$ cat src/rtl/protocol_encoder.sv
// protocol_encoder: host-side UART command initiator.
// Serialises NOP/WR/RD/LOAD and collects the single RD response byte.
module protocol_encoder #(
  parameter int ADDR_WIDTH  = 12,
  parameter int DEPTH       = 4096,
  parameter int RSP_TIMEOUT = 1000000
) (
  input  logic                  clk,
  input  logic                  rst_n,
  input  logic                  cmd_valid_i,
  output logic                  cmd_ready_o,
  input  logic [1:0]            cmd_type_i,
  input  logic [7:0]            cmd_addr_i,
  input  logic [7:0]            cmd_data_i,
  output logic                  tx_wr_o,
  output logic [7:0]            tx_data_o,
  input  logic                  tx_done_i,
  input  logic                  rx_done_i,
  input  logic [7:0]            rx_data_i,
  output logic [ADDR_WIDTH-1:0] wave_rd_addr_o,
  input  logic [7:0]            wave_rd_data_i,
  output logic                  rsp_valid_o,
  output logic [7:0]            rsp_data_o,
  output logic                  rsp_timeout_o,
  output logic                  busy_o
);

  localparam int TW = $clog2(RSP_TIMEOUT);
  localparam logic [ADDR_WIDTH-1:0] LAST_IDX =
    ADDR_WIDTH'(DEPTH - 1);
  localparam logic [TW-1:0] LAST_CNT =
    TW'(RSP_TIMEOUT - 1);

  localparam logic [1:0] OP_NOP  = 2'd0;
  localparam logic [1:0] OP_WR   = 2'd1;
  localparam logic [1:0] OP_RD   = 2'd2;
  localparam logic [1:0] OP_LOAD = 2'd3;

  typedef enum logic [2:0] {
    IDLE,
    TX_BYTE,
    TX_WAIT,
    FETCH,
    LOAD_BYTE,
    RSP_WAIT
  } state_t;

  state_t                  state_q, state_d;
  logic [1:0]              type_q, type_d;
  logic [7:0]              addr_q, addr_d;
  logic [7:0]              data_q, data_d;
  logic [1:0]              idx_q, idx_d;
  logic [ADDR_WIDTH-1:0]   pay_q, pay_d;
  logic [TW-1:0]           cnt_q, cnt_d;
  logic [7:0]              tx_data_q, tx_data_d;
  logic [7:0]              rsp_data_q, rsp_data_d;
  logic                    rsp_valid_q, rsp_valid_d;
  logic                    rsp_tmo_q, rsp_tmo_d;
  logic [1:0]              last_idx;

  // NOP is a single byte; WR and RD are three
  assign last_idx = (type_q == OP_NOP) ? 2'd0 : 2'd2;

  always_ff @(posedge clk or negedge rst_n) begin
    if (!rst_n) begin
      state_q     <= IDLE;
      type_q      <= '0;
      addr_q      <= '0;
      data_q      <= '0;
      idx_q       <= '0;
      pay_q       <= '0;
      cnt_q       <= '0;
      tx_data_q   <= '0;
      rsp_data_q  <= '0;
      rsp_valid_q <= 1'b0;
      rsp_tmo_q   <= 1'b0;
    end else begin
      state_q     <= state_d;
      type_q      <= type_d;
      addr_q      <= addr_d;
      data_q      <= data_d;
      idx_q       <= idx_d;
      pay_q       <= pay_d;
      cnt_q       <= cnt_d;
      tx_data_q   <= tx_data_d;
      rsp_data_q  <= rsp_data_d;
      rsp_valid_q <= rsp_valid_d;
      rsp_tmo_q   <= rsp_tmo_d;
    end
  end

  always_comb begin
    state_d     = state_q;
    type_d      = type_q;
    addr_d      = addr_q;
    data_d      = data_q;
    idx_d       = idx_q;
    pay_d       = pay_q;
    cnt_d       = cnt_q;
    tx_data_d   = tx_data_q;
    rsp_data_d  = rsp_data_q;
    rsp_valid_d = 1'b0;
    rsp_tmo_d   = 1'b0;
    unique case (state_q)
      IDLE: begin
        pay_d = '0;
        if (cmd_valid_i) begin
          type_d    = cmd_type_i;
          addr_d    = cmd_addr_i;
          data_d    = cmd_data_i;
          tx_data_d = {6'b0, cmd_type_i};
          idx_d     = 2'd0;
          state_d   = TX_BYTE;
        end
      end
      TX_BYTE: state_d = TX_WAIT;
      TX_WAIT: begin
        if (tx_done_i) begin
          if (type_q == OP_LOAD) begin
            if (idx_q == 2'd0) begin
              idx_d   = 2'd1;
              state_d = FETCH;
            end else if (pay_q == LAST_IDX) begin
              pay_d   = '0;
              state_d = IDLE;
            end else begin
              pay_d   = pay_q + 1'b1;
              state_d = FETCH;
            end
          end else if (idx_q != last_idx) begin
            idx_d   = idx_q + 2'd1;
            state_d = LOAD_BYTE;
          end else if (type_q == OP_RD) begin
            cnt_d   = '0;
            state_d = RSP_WAIT;
          end else begin
            state_d = IDLE;
          end
        end
      end
      // ROM address presented here; data returns next cycle
      FETCH: state_d = LOAD_BYTE;
      LOAD_BYTE: begin
        state_d = TX_BYTE;
        if (type_q == OP_LOAD) begin
          tx_data_d = wave_rd_data_i;
        end else if (idx_q == 2'd1) begin
          tx_data_d = addr_q;
        end else if (type_q == OP_WR) begin
          tx_data_d = data_q;
        end else begin
          tx_data_d = 8'h00;
        end
      end
      RSP_WAIT: begin
        if (rx_done_i) begin
          rsp_data_d  = rx_data_i;
          rsp_valid_d = 1'b1;
          state_d     = IDLE;
        end else if (cnt_q == LAST_CNT) begin
          rsp_tmo_d = 1'b1;
          state_d   = IDLE;
        end else begin
          cnt_d = cnt_q + 1'b1;
        end
      end
      default: state_d = IDLE;
    endcase
  end

  assign cmd_ready_o    = (state_q == IDLE);
  assign busy_o         = (state_q != IDLE);
  assign tx_wr_o        = (state_q == TX_BYTE);
  assign tx_data_o      = tx_data_q;
  assign wave_rd_addr_o = pay_q;
  assign rsp_valid_o    = rsp_valid_q;
  assign rsp_data_o     = rsp_data_q;
  assign rsp_timeout_o  = rsp_tmo_q;

endmodule

$ cat config.mk
export PLATFORM = ihp-sg13g2
export DESIGN_NAME = protocol_encoder
export DESIGN_NICKNAME = d
export VERILOG_FILES = /design/src/rtl/protocol_encoder.sv
export SDC_FILE = /design/constraint.sdc
export NUM_CORES = 1
export LEC_CHECK = 0
export BUFFER_PORTS_ARGS = -buffer_cell sg13g2_buf_1
export CORE_ASPECT_RATIO = 0.9
export CORE_MARGIN = 22
export CORE_UTILIZATION = 25
export DETAILED_ROUTE_END_ITERATION = 10
export PLACE_DENSITY = 0.44
export SYNTH_ARGS = -nofsm -noshare
export SYNTH_HDL_FRONTEND = slang
export SYNTH_SLANG_ARGS = --single-unit
$ cat constraint.sdc
create_clock -name clk -period 1.7 [get_ports clk]
set_clock_uncertainty 0.05 [all_clocks]
set_input_delay 0.34 -clock clk [delete_from_list [all_inputs] [get_ports clk]]
set_output_delay 0.34 -clock clk [all_outputs]
set_load 0.05 [all_outputs]
==> results of run 1 <==
## cells in the final DEF, fill, tap and decap left out
master | Yosys | layout
sg13g2_buf_16 | 0 | 16
sg13g2_nor4_2 | 4 | 4
sg13g2_a22oi_1 | 17 | 17
sg13g2_or2_1 | 3 | 3
sg13g2_a21o_1 | 10 | 10
sg13g2_buf_2 | 11 | 9
sg13g2_inv_2 | 1 | 1
sg13g2_a21oi_1 | 9 | 9
sg13g2_nor3_1 | 10 | 10
sg13g2_nand2b_2 | 1 | 1
sg13g2_buf_1 | 15 | 111
sg13g2_nor4_1 | 10 | 10
sg13g2_nand3b_1 | 2 | 2
sg13g2_a21oi_2 | 1 | 1
sg13g2_inv_1 | 24 | 31
sg13g2_mux2_1 | 41 | 41
sg13g2_nor2b_1 | 4 | 4
sg13g2_nor2_1 | 23 | 23
sg13g2_nand2_1 | 28 | 28
sg13g2_and4_2 | 1 | 1
sg13g2_nor2_2 | 1 | 1
sg13g2_nand2b_1 | 6 | 6
sg13g2_buf_8 | 3 | 3
sg13g2_or4_1 | 8 | 8
sg13g2_xor2_1 | 1 | 1
sg13g2_o21ai_1 | 38 | 38
sg13g2_nor3_2 | 2 | 2
sg13g2_xnor2_1 | 1 | 1
sg13g2_nand3_1 | 18 | 18
sg13g2_dfrbpq_1 | 73 | 73
sg13g2_and3_1 | 4 | 4
sg13g2_and2_1 | 12 | 12
sg13g2_nand4_1 | 12 | 12
sg13g2_a221oi_1 | 8 | 8
sg13g2_or3_1 | 7 | 7
## path summary, 6_finish.rpt
kind	endpoint	depth (start not counted)
max in group asynchronous	data_q[1]$_DFFE_PN0P_	3
hold reg to reg	tx_data_o[2]$_DFFE_PN0P_	2
setup / recovery	cmd_ready_o	5
hold / removal	data_q[6]$_DFFE_PN0P_	2
min in group asynchronous	tx_data_o[7]$_DFFE_PN0P_	1
setup reg to reg	cnt_q[3]$_DFFE_PN0P_	6
## registers in the layout (all words and copies together), names as in the netlist
name,flops
state_q,3
idx_q,2
wave_rd_addr_o,12
tx_data_o,8
cnt_q,20
rsp_valid_o,1
rsp_timeout_o,1
rsp_data_o,8
addr_q,8
type_q,2
data_q,8
## metrics by stage
step | setup WS, ns | utilization | instance area, sq um | total power [W] | hold slack, ns
2_1_floorplan | 0.0402 | - | 7260 | 0.00482 | 0.236
3_3_place_gp | 0.172 | 0.275 | 7820 | 0.00531 | 0.223
3_5_place_dp | 0.128 | 0.275 | 7820 | 0.00532 | 0.228
4_1_cts | 0.0428 | 0.303 | 8610 | 0.00737 | 0.158
5_1_grt | 0.0506 | 0.303 | 8610 | 0.00766 | 0.155
6_report | 0.159 | 0.303 | 8610 | 0.00730 | 0.182
## cells by family (layout without fill, tap and decap cells)
kind of cell	after synthesis	count (layout)
flip-flops	73	73
buffers and inverters	60	171
AO/OA/AOI/OAI	83	83
XOR/XNOR	2	2
multiplexers	41	41
AND/OR/NAND/NOR	156	156
## repair_timing
action | in CTS | in global routing
hold buffers | 0 | 0
resized for setup | 0 | 1
setup buffers | 0 | 0
setup endpoints to repair | 0 | 1
## per-layer routing
metal   part of all wire  up-vias  global-route usage
Metal1                 -     1760                   -
Metal2              0.46     1558               0.101
Metal3              0.53       31              0.0843
Metal4            0.0096        0                   0
Metal5                 0        -                   0
## layout make-up
type                       count  area, sq um
sequential                    73         3580
multi-input combinational    282         3180
fill                        1887        19800
clock inverter                 7         38.1
timing repair buffer         122          934
inverter                      25          138
clock buffer                  17          749
## power by group
part	total (W)	internal [W]	switching, W
Sequential	0.00344	0.00315	0.000289
Clock	0.00201	0.00142	0.000594
Combinational	0.00185	0.000691	0.00116
Total	0.00730	0.00526	0.00204
==> results.txt, run 1 <==
Status = finished with violations
Violations in the final reports = max-fanout violations
Critical hold path startpoint = cmd_data_i[6]
Initial DRC count = 108
Chip width = 224 um
Highest Clock Rate = 649 MHz
Non-filler cells in the finished layout = 526
Family with the most delay on the worst path = buffers and inverters
Leading register cell type out of synthesis = sg13g2_dfrbpq_1
Crit share post-route = 0.906
Capturing element type of the critical path = output port
Vias per inst = 6.37
Syn_area_per_cell = 17.5 sq um
Critical path's largest stage delay = 0.22 ns
Detailed-routed wire length on Metal4 = 145 um
Kind of launch point of the worst setup path = flop
Ports placed on the boundary = 72
Syn nets = 454
Data arrival time of the critical path = 1.15 ns
Setup Crit Path Kind = flop to output port
Placement row count = 42
Normalized max-slew margin = 0.889
Count of nets after finishing = 560
Max-Cap Viols = 0
Unrepaired setup endpoints after global routing = false
Worst min-delay path class = primary input to flop
Drt drc = 0
Crit path cell chain = buf_1 -> inv_1 -> nand2_1 -> inv_1 -> buf_2
Library cell appearing most often on the critical path = sg13g2_inv_1
Share of final-layout standard cells stronger than drive strength 1 = 0.0741
Most area-consuming cells after synthesis = sg13g2_dfrbpq_1 49%, sg13g2_mux2_1 10%, sg13g2_o21ai_1 4.8%
HPWL after detailed placement = 11,900 um
Largest family of logic cells by synthesized area = simple AND/OR/NAND/NOR gates
Count of final max-slew check failures = 0
Number of register bits inferred by synthesis = 73
Number of warnings issued by yosys = 1
Sum of Metal3 wire segment lengths after detailed routing = 7980 um
Placed Cells incl. Taps = 502
Most frequent cell after synthesis = sg13g2_dfrbpq_1
Die Span Y = 206 um
Via count of the routed design = 3,349
Vias in the first global route = 3,615
CTS tree = built
Lkg Pwr = 1280 nW
Max VDD drop = 15.1 mV
Number of max-fanout violations in the final report = 1
Clock transition at the register clock pins on the worst setup and hold paths after CTS = 0.03 ns
Complex-gate fraction of the synthesized area = 0.120
Synth unique cells = 35
Metal2 Wirelength = 6980 um
Antenna violations before repair = 0
Post-synthesis share of cell area spent on xor and xnor gates = 0.00400
CTS Root Cell = sg13g2_buf_8
Post-synthesis instance area = 7260 sq um
Maximum number of pins on one net before global-route repair = 17
Aggregate negative setup slack = 0 ns
Global placement routability congestion = 0.558
Worst setup path startpoint = state_q[1]$_DFFE_PN0P_
Area share of the largest cell type after synthesis = 0.493
Min cycle time layout = 1.54 ns
Number of cells produced by synthesis = 415
Routed length per instance = 28.7 um
Number of sinks handled by clock tree synthesis = 73
H-tree Lvls = 4
Leftover overflow at the end of global routing = 0
Worst-Margin Slew = 0.278 ns
Share of cell area taken by muxes after synthesis = 0.103
Data required, critical path = 1.31 ns
Number of failing setup endpoints in the final timing report = 0
Bufs and invs on worst path = 4
Number of CTS-inserted buffers = 17
Buffers on Ports = 71
GRT Total Usage = 0.0459
Portion of the post-synthesis area used by sequential elements = 0.493
Final wirelength = 15,100 um
Longest Clk Path Bufs = 2
Count of endpoints failing hold in the final timing report = 0
Maximum net fanout on the critical path = 8
Initial Util = 0.255
Wire length of the first global-routing pass = 24,000 um
Worst reg2reg path startpoint = state_q[2]$_DFFE_PN0P_
Most frequent cells after synthesis = 73 x sg13g2_dfrbpq_1, 41 x sg13g2_mux2_1, 38 x sg13g2_o21ai_1, 28 x sg13g2_nand2_1, 24 x sg13g2_inv_1
Antenna diode count = 0
Area growth, synth to finish = 18.7%
Register-to-register path setup slack = 0.19 ns
Insertion delay of the later-clocked pin in the worst-skew pair = 0.30 ns
Area enclosed by the die boundary = 46,000 sq um
Total core area = 28,400 sq um
Number of routed nets with antenna violations = 0
Cell type with the largest total area after synthesis = sg13g2_dfrbpq_1
Simple-gate share of the synthesized area = 0.211
DR pass1 iterations = 4
Max stage delay cell, worst path = sg13g2_dfrbpq_1
TAP cells = 0
Ratio of total power to cell area = 847 nW/um^2
Power figures use the tool's default switching activity.
==> run 2: changes to the inputs <==
- MAX_ROUTING_LAYER: not set -> Metal4
==> results.txt, run 2 (same netlist as run 1, synthesis figures left out) <==
Status = finished with violations (unchanged)
Violations in the final reports = max-fanout violations (unchanged)
Number of routed nets with antenna violations = 0 (unchanged)
Number of failing setup endpoints in the final timing report = 0 (unchanged)
Max-Cap Viols = 0 (unchanged)
Routed length per instance = 28.7 um (about the same)
Most common cell after layout, fill and taps aside = sg13g2_buf_1 (unchanged)
Maximum number of pins on one net before global-route repair = 17 (unchanged)
Count of nets after finishing = 560 (unchanged)
Initial DRC count = 106 (was 108)
Max VDD drop = 15.2 mV (was 15.1 mV)
Detailed-routed wire length on Metal4 = 102 um (was 145 um)
Antenna diode count = 0 (unchanged)
HPWL after detailed placement = 11,900 um (unchanged)
Die Span Y = 206 um (unchanged)
Register-to-register path setup slack = 0.18 ns (was 0.19 ns)
Family with the most delay on the worst path = buffers and inverters (unchanged)
TAP cells = 0 (unchanged)
Chip width = 224 um (unchanged)
Share of final-layout standard cells stronger than drive strength 1 = 0.0741 (unchanged)
Clock transition at the register clock pins on the worst setup and hold paths after CTS = 0.03 ns (about the same)
WHS Path Cells = 2 (unchanged)
Ports placed on the boundary = 72 (unchanged)
Unrepaired setup endpoints after global routing = false (unchanged)
Ratio of total power to cell area = 848 nW/um^2 (was 847 nW/um^2)
Critical path's largest stage delay = 0.23 ns (was 0.22 ns)
Leftover overflow at the end of global routing = 0 (unchanged)
Aggregate negative setup slack = 0 ns (unchanged)
Longest Clk Path Bufs = 2 (unchanged)
Lkg Pwr = 1280 nW (unchanged)
Depth of the worst register-to-register path = 6 (unchanged)
Count of endpoints failing hold in the final timing report = 0 (unchanged)
Metal2 Wirelength = 7010 um (was 6980 um)
Capturing element type of the critical path = output port (unchanged)
Placement row count = 42 (unchanged)
Hold endpoint = data_q[6]$_DFFE_PN0P_ (unchanged)
Bufs and invs on worst path = 4 (unchanged)
Area of placed instances = 7820 sq um (unchanged)
Worst min-delay path class = primary input to flop (unchanged)
Post-layout instance area = 8610 sq um (unchanged)
Library cell appearing most often on the critical path = sg13g2_inv_1 (unchanged)
Count of final max-slew check failures = 0 (unchanged)
Vias in the first global route = 3,649 (was 3,615)
Worst R2R End = cnt_q[3]$_DFFE_PN0P_ (unchanged)
Sum of Metal3 wire segment lengths after detailed routing = 8000 um (was 7980 um)
Min cycle time layout = 1.56 ns (was 1.54 ns)
Crit path cell chain = buf_1 -> inv_1 -> nand2_1 -> inv_1 -> buf_2 (unchanged)
Drt drc = 0 (unchanged)
Wire length of the first global-routing pass = 24,000 um (about the same)
CTS tree = built (unchanged)
Initial Util = 0.255 (unchanged)
Area enclosed by the die boundary = 46,000 sq um (unchanged)
Buffers on Ports = 71 (unchanged)
GRT Total Usage = 0.0639 (was 0.0459)
Number of CTS-inserted buffers = 17 (unchanged)
Max stage delay cell, worst path = sg13g2_dfrbpq_1 (unchanged)
Number of max-fanout violations in the final report = 1 (unchanged)
Area growth, synth to finish = 18.7% (unchanged)
Data arrival time of the critical path = 1.17 ns (was 1.15 ns)
Worst-Margin Slew = 0.278 ns (about the same)
H-tree Lvls = 4 (unchanged)
Crit share post-route = 0.916 (was 0.906)
Commonest non-fill, non-tap cells in the layout = 111 x sg13g2_buf_1, 73 x sg13g2_dfrbpq_1, 41 x sg13g2_mux2_1, 38 x sg13g2_o21ai_1, 31 x sg13g2_inv_1 (unchanged)
Flip-flop count of the largest register after layout = 20 (unchanged)
Final wirelength = 15,100 um (about the same)
Data required, critical path = 1.31 ns (about the same)
Normalized max-slew margin = 0.889 (about the same)
Number of sinks handled by clock tree synthesis = 73 (unchanged)
Worst reg2reg path startpoint = state_q[2]$_DFFE_PN0P_ (unchanged)
Maximum net fanout on the critical path = 8 (unchanged)
Setup Crit Path Kind = flop to output port (unchanged)
DR pass1 iterations = 4 (unchanged)
Kind of launch point of the worst setup path = flop (unchanged)
Number of cells on the critical path = 5 (unchanged)
Register with the most flip-flops = cnt_q (unchanged)
Total core area = 28,400 sq um (unchanged)
Global placement routability congestion = 0.700 (was 0.558)
Insertion delay of the later-clocked pin in the worst-skew pair = 0.30 ns (about the same)
Highest Clock Rate = 642 MHz (was 649 MHz)
Hold_buf cts = 0 (unchanged)
Antenna violations before repair = 0 (unchanged)
CTS Root Cell = sg13g2_buf_8 (unchanged)
Via count of the routed design = 3,334 (was 3,349)
Critical hold path startpoint = cmd_data_i[6] (unchanged)
Vias per inst = 6.34 (was 6.37)
-- run 2: worst max path at each step --
stage                            from                             end  slack [ns]
5_1_grt        state_q[1]$_DFFE_PN0P_                     cmd_ready_o        0.05
2_1_floorplan  state_q[0]$_DFFE_PN0P_           type_q[0]$_DFFE_PN0P_        0.04
3_3_place_gp                tx_done_i  wave_rd_addr_o[11]$_DFFE_PN0P_        0.17
6_report       state_q[1]$_DFFE_PN0P_                     cmd_ready_o        0.14
4_1_cts        state_q[1]$_DFFE_PN0P_                     cmd_ready_o        0.04
3_5_place_dp                tx_done_i  wave_rd_addr_o[11]$_DFFE_PN0P_        0.13
-- run 2: per-layer routing --
layer / global-route usage / share of wire
Metal2: 0.100 / 0.46
Metal4: 0 / 0.0067
Metal3: 0.0848 / 0.53
Metal5: - / 0
-- run 2: final cells by class --
class	count	area, sq um
multi-input cells	282	3180
flip-flops and latches	73	3580
fillers	1887	19800
inverters	25	138
clock buffers	17	749
repair buffers	122	934
clock inverters	7	38.1
-- run 2: stage by stage --
stage                     hold slack [ns]  instances  setup slack, ns  total power, W   util
after detailed placement            0.228        502            0.128         0.00532  0.275
after global routing                0.147        526           0.0499         0.00767  0.303
after global placement              0.223        502            0.172         0.00531  0.275
after CTS                           0.158        526           0.0428         0.00737  0.303
final                               0.180        526            0.144         0.00730  0.303
after floorplan                     0.236        415           0.0402         0.00482      -
-- run 2: what timing repair did --
item,CTS,global route
setup endpoints to repair,0,1
setup buffers,0,0
resized for setup,0,1
-- run 2: power breakdown --
group | internal, W | switching [W] | total, W
Combinational | 0.000691 | 0.00116 | 0.00185
Sequential | 0.00315 | 0.000288 | 0.00344
Clock | 0.00142 | 0.000599 | 0.00202
Total | 0.00526 | 0.00205 | 0.00730
==> run 3: changes to the inputs <==
- ABC_AREA: not set -> 1
==> results.txt, run 3 <==
Status = finished with violations (unchanged)
Violations in the final reports = max-fanout violations (unchanged)
H-tree Lvls = 4 (unchanged)
Metal2 Wirelength = 7320 um (was 7010 um)
Final wirelength = 13,100 um (was 15,100 um)
Number of routed nets with antenna violations = 0 (unchanged)
Most frequent cell after synthesis = sg13g2_dfrbpq_1 (unchanged)
Worst min-delay path class = primary input to flop (unchanged)
Unrepaired setup endpoints after global routing = false (unchanged)
Share of power burned in registers = 0.478 (was 0.470)
Worst-Margin Slew = 0.310 ns (was 0.278 ns)
Initial Util = 0.252 (was 0.255)
Vias per inst = 5.74 (was 6.34)
Synth unique cells = 26 (was 35)
Syn_area_per_cell = 16.9 sq um (was 17.5 sq um)
Worst reg2reg path startpoint = cnt_q[4]$_DFFE_PN0P_ (was state_q[2]$_DFFE_PN0P_)
Max VDD drop = 11.8 mV (was 15.2 mV)
Clk network pwr share = 0.283 (was 0.276)
WHS Path Cells = 2 (unchanged)
Area enclosed by the die boundary = 41,900 sq um (was 46,000 sq um)
Filler cells = 1,699 (was 1,887)
Most common cell after layout, fill and taps aside = sg13g2_buf_1 (unchanged)
Ports placed on the boundary = 72 (unchanged)
Number of cells produced by synthesis = 381 (was 415)
P_sw = 0.00197 W (was 0.00205 W)
Normalized max-slew margin = 0.876 (was 0.889)
Global placement routability congestion = 0.630 (was 0.700)
Antenna diode count = 0 (unchanged)
Wire length of the first global-routing pass = 20,600 um (was 24,000 um)
Number of failing setup endpoints in the final timing report = 0 (unchanged)
Antenna violations before repair = 0 (unchanged)
CTS tree = built (unchanged)
Kind of launch point of the worst setup path = flop (unchanged)
Register-to-register path setup slack = 0.19 ns (was 0.18 ns)
Number of warnings issued by yosys = 1 (unchanged)
Flip-flop count of the largest register after layout = 20 (unchanged)
Placement row count = 40 (was 42)
Count of final max-slew check failures = 0 (unchanged)
Clock transition at the register clock pins on the worst setup and hold paths after CTS = 0.03 ns (about the same)
TAP cells = 0 (unchanged)
Aggregate negative setup slack = 0 ns (unchanged)
Hold endpoint = rsp_timeout_o$_DFF_PN0_ (was data_q[6]$_DFFE_PN0P_)
GRT Total Usage = 0.0607 (was 0.0639)
Post-CTS Resized = 0 (unchanged)
Min cycle time layout = 1.51 ns (was 1.56 ns)
Area growth, synth to finish = 22.2% (was 18.7%)
Area share of the largest cell type after synthesis = 0.555 (was 0.493)
Drt drc = 0 (unchanged)
Setup fix buffers added after clock tree synthesis = 0 (unchanged)
Sequential cell area = 3580 sq um (unchanged)
Syn nets = 420 (was 454)
Longest Clk Path Bufs = 2 (unchanged)
Lkg Pwr = 1140 nW (was 1280 nW)
Via count of the routed design = 2,848 (was 3,334)
Hold_buf cts = 0 (unchanged)
Chip width = 213 um (was 224 um)
Sum of Metal3 wire segment lengths after detailed routing = 5740 um (was 8000 um)
Total core area = 25,500 sq um (was 28,400 sq um)
HPWL after detailed placement = 10,500 um (was 11,900 um)
Highest Clock Rate = 664 MHz (was 642 MHz)
Number of CTS-inserted buffers = 17 (unchanged)
Fraction of power spent switching nets = 0.277 (was 0.280)
Capturing element type of the critical path = flop (was output port)
Internal Pwr Total = 0.00514 W (was 0.00526 W)
Register with the most flip-flops = cnt_q (unchanged)
Data arrival time of the critical path = 1.61 ns (was 1.17 ns)
Setup Crit Path Kind = flop to flop (was flop to output port)
Most frequent cells after synthesis = 73 x sg13g2_dfrbpq_1, 46 x sg13g2_inv_1, 40 x sg13g2_nor2_1, 38 x sg13g2_nand2_1, 32 x sg13g2_o21ai_1 (was 73 x sg13g2_dfrbpq_1, 41 x sg13g2_mux2_1, 38 x sg13g2_o21ai_1, 28 x sg13g2_nand2_1, 24 x sg13g2_inv_1)
Number of sinks handled by clock tree synthesis = 73 (unchanged)
Share of final-layout standard cells stronger than drive strength 1 = 0.101 (was 0.0741)
Routed length per instance = 26.4 um (was 28.7 um)
Cell type with the largest total area after synthesis = sg13g2_dfrbpq_1 (unchanged)
Count of nets after finishing = 530 (was 560)
Leftover overflow at the end of global routing = 0 (unchanged)
Worst R2R End = cnt_q[10]$_DFFE_PN0P_ (was cnt_q[3]$_DFFE_PN0P_)
Data required, critical path = 1.80 ns (was 1.31 ns)
Critical hold path startpoint = rx_done_i (was cmd_data_i[6])
Insertion delay of the later-clocked pin in the worst-skew pair = 0.29 ns (was 0.30 ns)
Combinational power share = 0.239 (was 0.253)
DR pass1 iterations = 4 (unchanged)
Count of endpoints failing hold in the final timing report = 0 (unchanged)
Detailed-routed wire length on Metal4 = 54 um (was 102 um)
Vias in the first global route = 3,114 (was 3,649)
Max-Cap Viols = 0 (unchanged)
Maximum number of pins on one net before global-route repair = 17 (unchanged)
Minimum hold slack = 0.155 ns (was 0.180 ns)
Buffers on Ports = 71 (unchanged)
Depth of the worst register-to-register path = 9 (was 6)
Maximum net fanout on the critical path = 8 (unchanged)
Portion of the post-synthesis area used by sequential elements = 0.555 (was 0.493)
Leading register cell type out of synthesis = sg13g2_dfrbpq_1 (unchanged)
Post-synthesis instance area = 6450 sq um (was 7260 sq um)
Die Span Y = 196 um (was 206 um)
Initial DRC count = 109 (was 106)
Commonest non-fill, non-tap cells in the layout = 89 x sg13g2_buf_1, 73 x sg13g2_dfrbpq_1, 53 x sg13g2_inv_1, 40 x sg13g2_nor2_1, 38 x sg13g2_nand2_1 (was 111 x sg13g2_buf_1, 73 x sg13g2_dfrbpq_1, 41 x sg13g2_mux2_1, 38 x sg13g2_o21ai_1, 31 x sg13g2_inv_1)
Number of max-fanout violations in the final report = 1 (unchanged)
CTS Root Cell = sg13g2_buf_8 (unchanged)
Crit share post-route = 0.886 (was 0.916)
Most area-consuming cells after synthesis = sg13g2_dfrbpq_1 55%, sg13g2_mux2_1 6.8%, sg13g2_nor2_1 4.5% (was sg13g2_dfrbpq_1 49%, sg13g2_mux2_1 10%, sg13g2_o21ai_1 4.8%)
Ratio of total power to cell area = 902 nW/um^2 (was 848 nW/um^2)
Area of the multi-input gates = 2490 sq um (was 3180 sq um)
Number of register bits inferred by synthesis = 73 (unchanged)
run 3: changes by cell type in the layout (fill, tap and decap cells not counted), sizes merged, moves of 17 or more:
cell   delta
inv      +27
buf      -25
a21oi    +18
nand2    +17
nor2     +21
mux2     -17
run 3: worst max-delay path, cell delays in order (launching register included):
cell,delay (ns)
sg13g2_dfrbpq_1,0.19
sg13g2_nand3_1,0.11
sg13g2_nor3_2,0.16
sg13g2_nand3_1,0.20
sg13g2_a21oi_1,0.12
sg13g2_nor2b_2,0.10
sg13g2_buf_2,0.14
sg13g2_nand2_2,0.11
sg13g2_inv_4,0.07
sg13g2_nor3_1,0.12
run 3: power by group through the flow:
stage / logic, W / registers [W] / clock network (W)
after floorplan: 0.000947 / 0.00368 / 0
after global placement: 0.00173 / 0.00342 / 0
after detailed placement: 0.00172 / 0.00342 / 0
after CTS: 0.00173 / 0.00341 / 0.00205
after global routing: 0.00189 / 0.00345 / 0.00212
final: 0.00170 / 0.00340 / 0.00201
run 3: metrics by stage:
| stage | instance area (sq um) | utilization | power, W | setup slack, ns | cells |
|---|---|---|---|---|---|
| after floorplan | 6450 | - | 0.00463 | 0.118 | 381 |
| after global placement | 7090 | 0.277 | 0.00515 | 0.163 | 472 |
| after detailed placement | 7090 | 0.277 | 0.00515 | 0.194 | 472 |
| after CTS | 7870 | 0.308 | 0.00718 | 0.175 | 496 |
| after global routing | 7870 | 0.308 | 0.00747 | 0.00427 | 496 |
| final | 7870 | 0.308 | 0.00711 | 0.194 | 496 |
run 3: routing by layer:
metal	vias to the layer above	global-route usage	share of wire
Metal3	18	0.0695	0.44
Metal4	0	0	0.0041
Metal2	1264	0.110	0.56
Metal5	-	-	0
Metal1	1566	-	-
run 3: area by class of cell:
class / count / area share
clock buffers: 17 / 0.0952
inverters: 52 / 0.0382
flip-flops and latches: 73 / 0.454
repair buffers: 97 / 0.0919
clock inverters: 7 / 0.00484
multi-input cells: 250 / 0.316
run 3: cells by family (layout without fill, tap and decap cells):
logic type	count (synthesis)	after routing	share of synthesized area
AND/OR/NAND/NOR	153	153	0.208
AO/OA/AOI/OAI	73	73	0.110
flip-flops	73	73	0.555
buffers and inverters	58	173	0.0597
multiplexers	24	24	0.0676
run 3: worst max-delay path by stage:
| stage | startpoint | endpoint | slack, ns | cells past startpoint |
|---|---|---|---|---|
| 6_report | cnt_q[4]$_DFFE_PN0P_ | cnt_q[10]$_DFFE_PN0P_ | 0.19 | 9 |
| 5_1_grt | cnt_q[4]$_DFFE_PN0P_ | cnt_q[10]$_DFFE_PN0P_ | 0.004 | 9 |
| 4_1_cts | cnt_q[0]$_DFFE_PN0P_ | cnt_q[10]$_DFFE_PN0P_ | 0.17 | 9 |
| 3_5_place_dp | cnt_q[4]$_DFFE_PN0P_ | cnt_q[10]$_DFFE_PN0P_ | 0.19 | 9 |
| 3_3_place_gp | cnt_q[0]$_DFFE_PN0P_ | cnt_q[10]$_DFFE_PN0P_ | 0.16 | 9 |
| 2_1_floorplan | state_q[1]$_DFFE_PN0P_ | data_q[0]$_DFFE_PN0P_ | 0.12 | 6 |
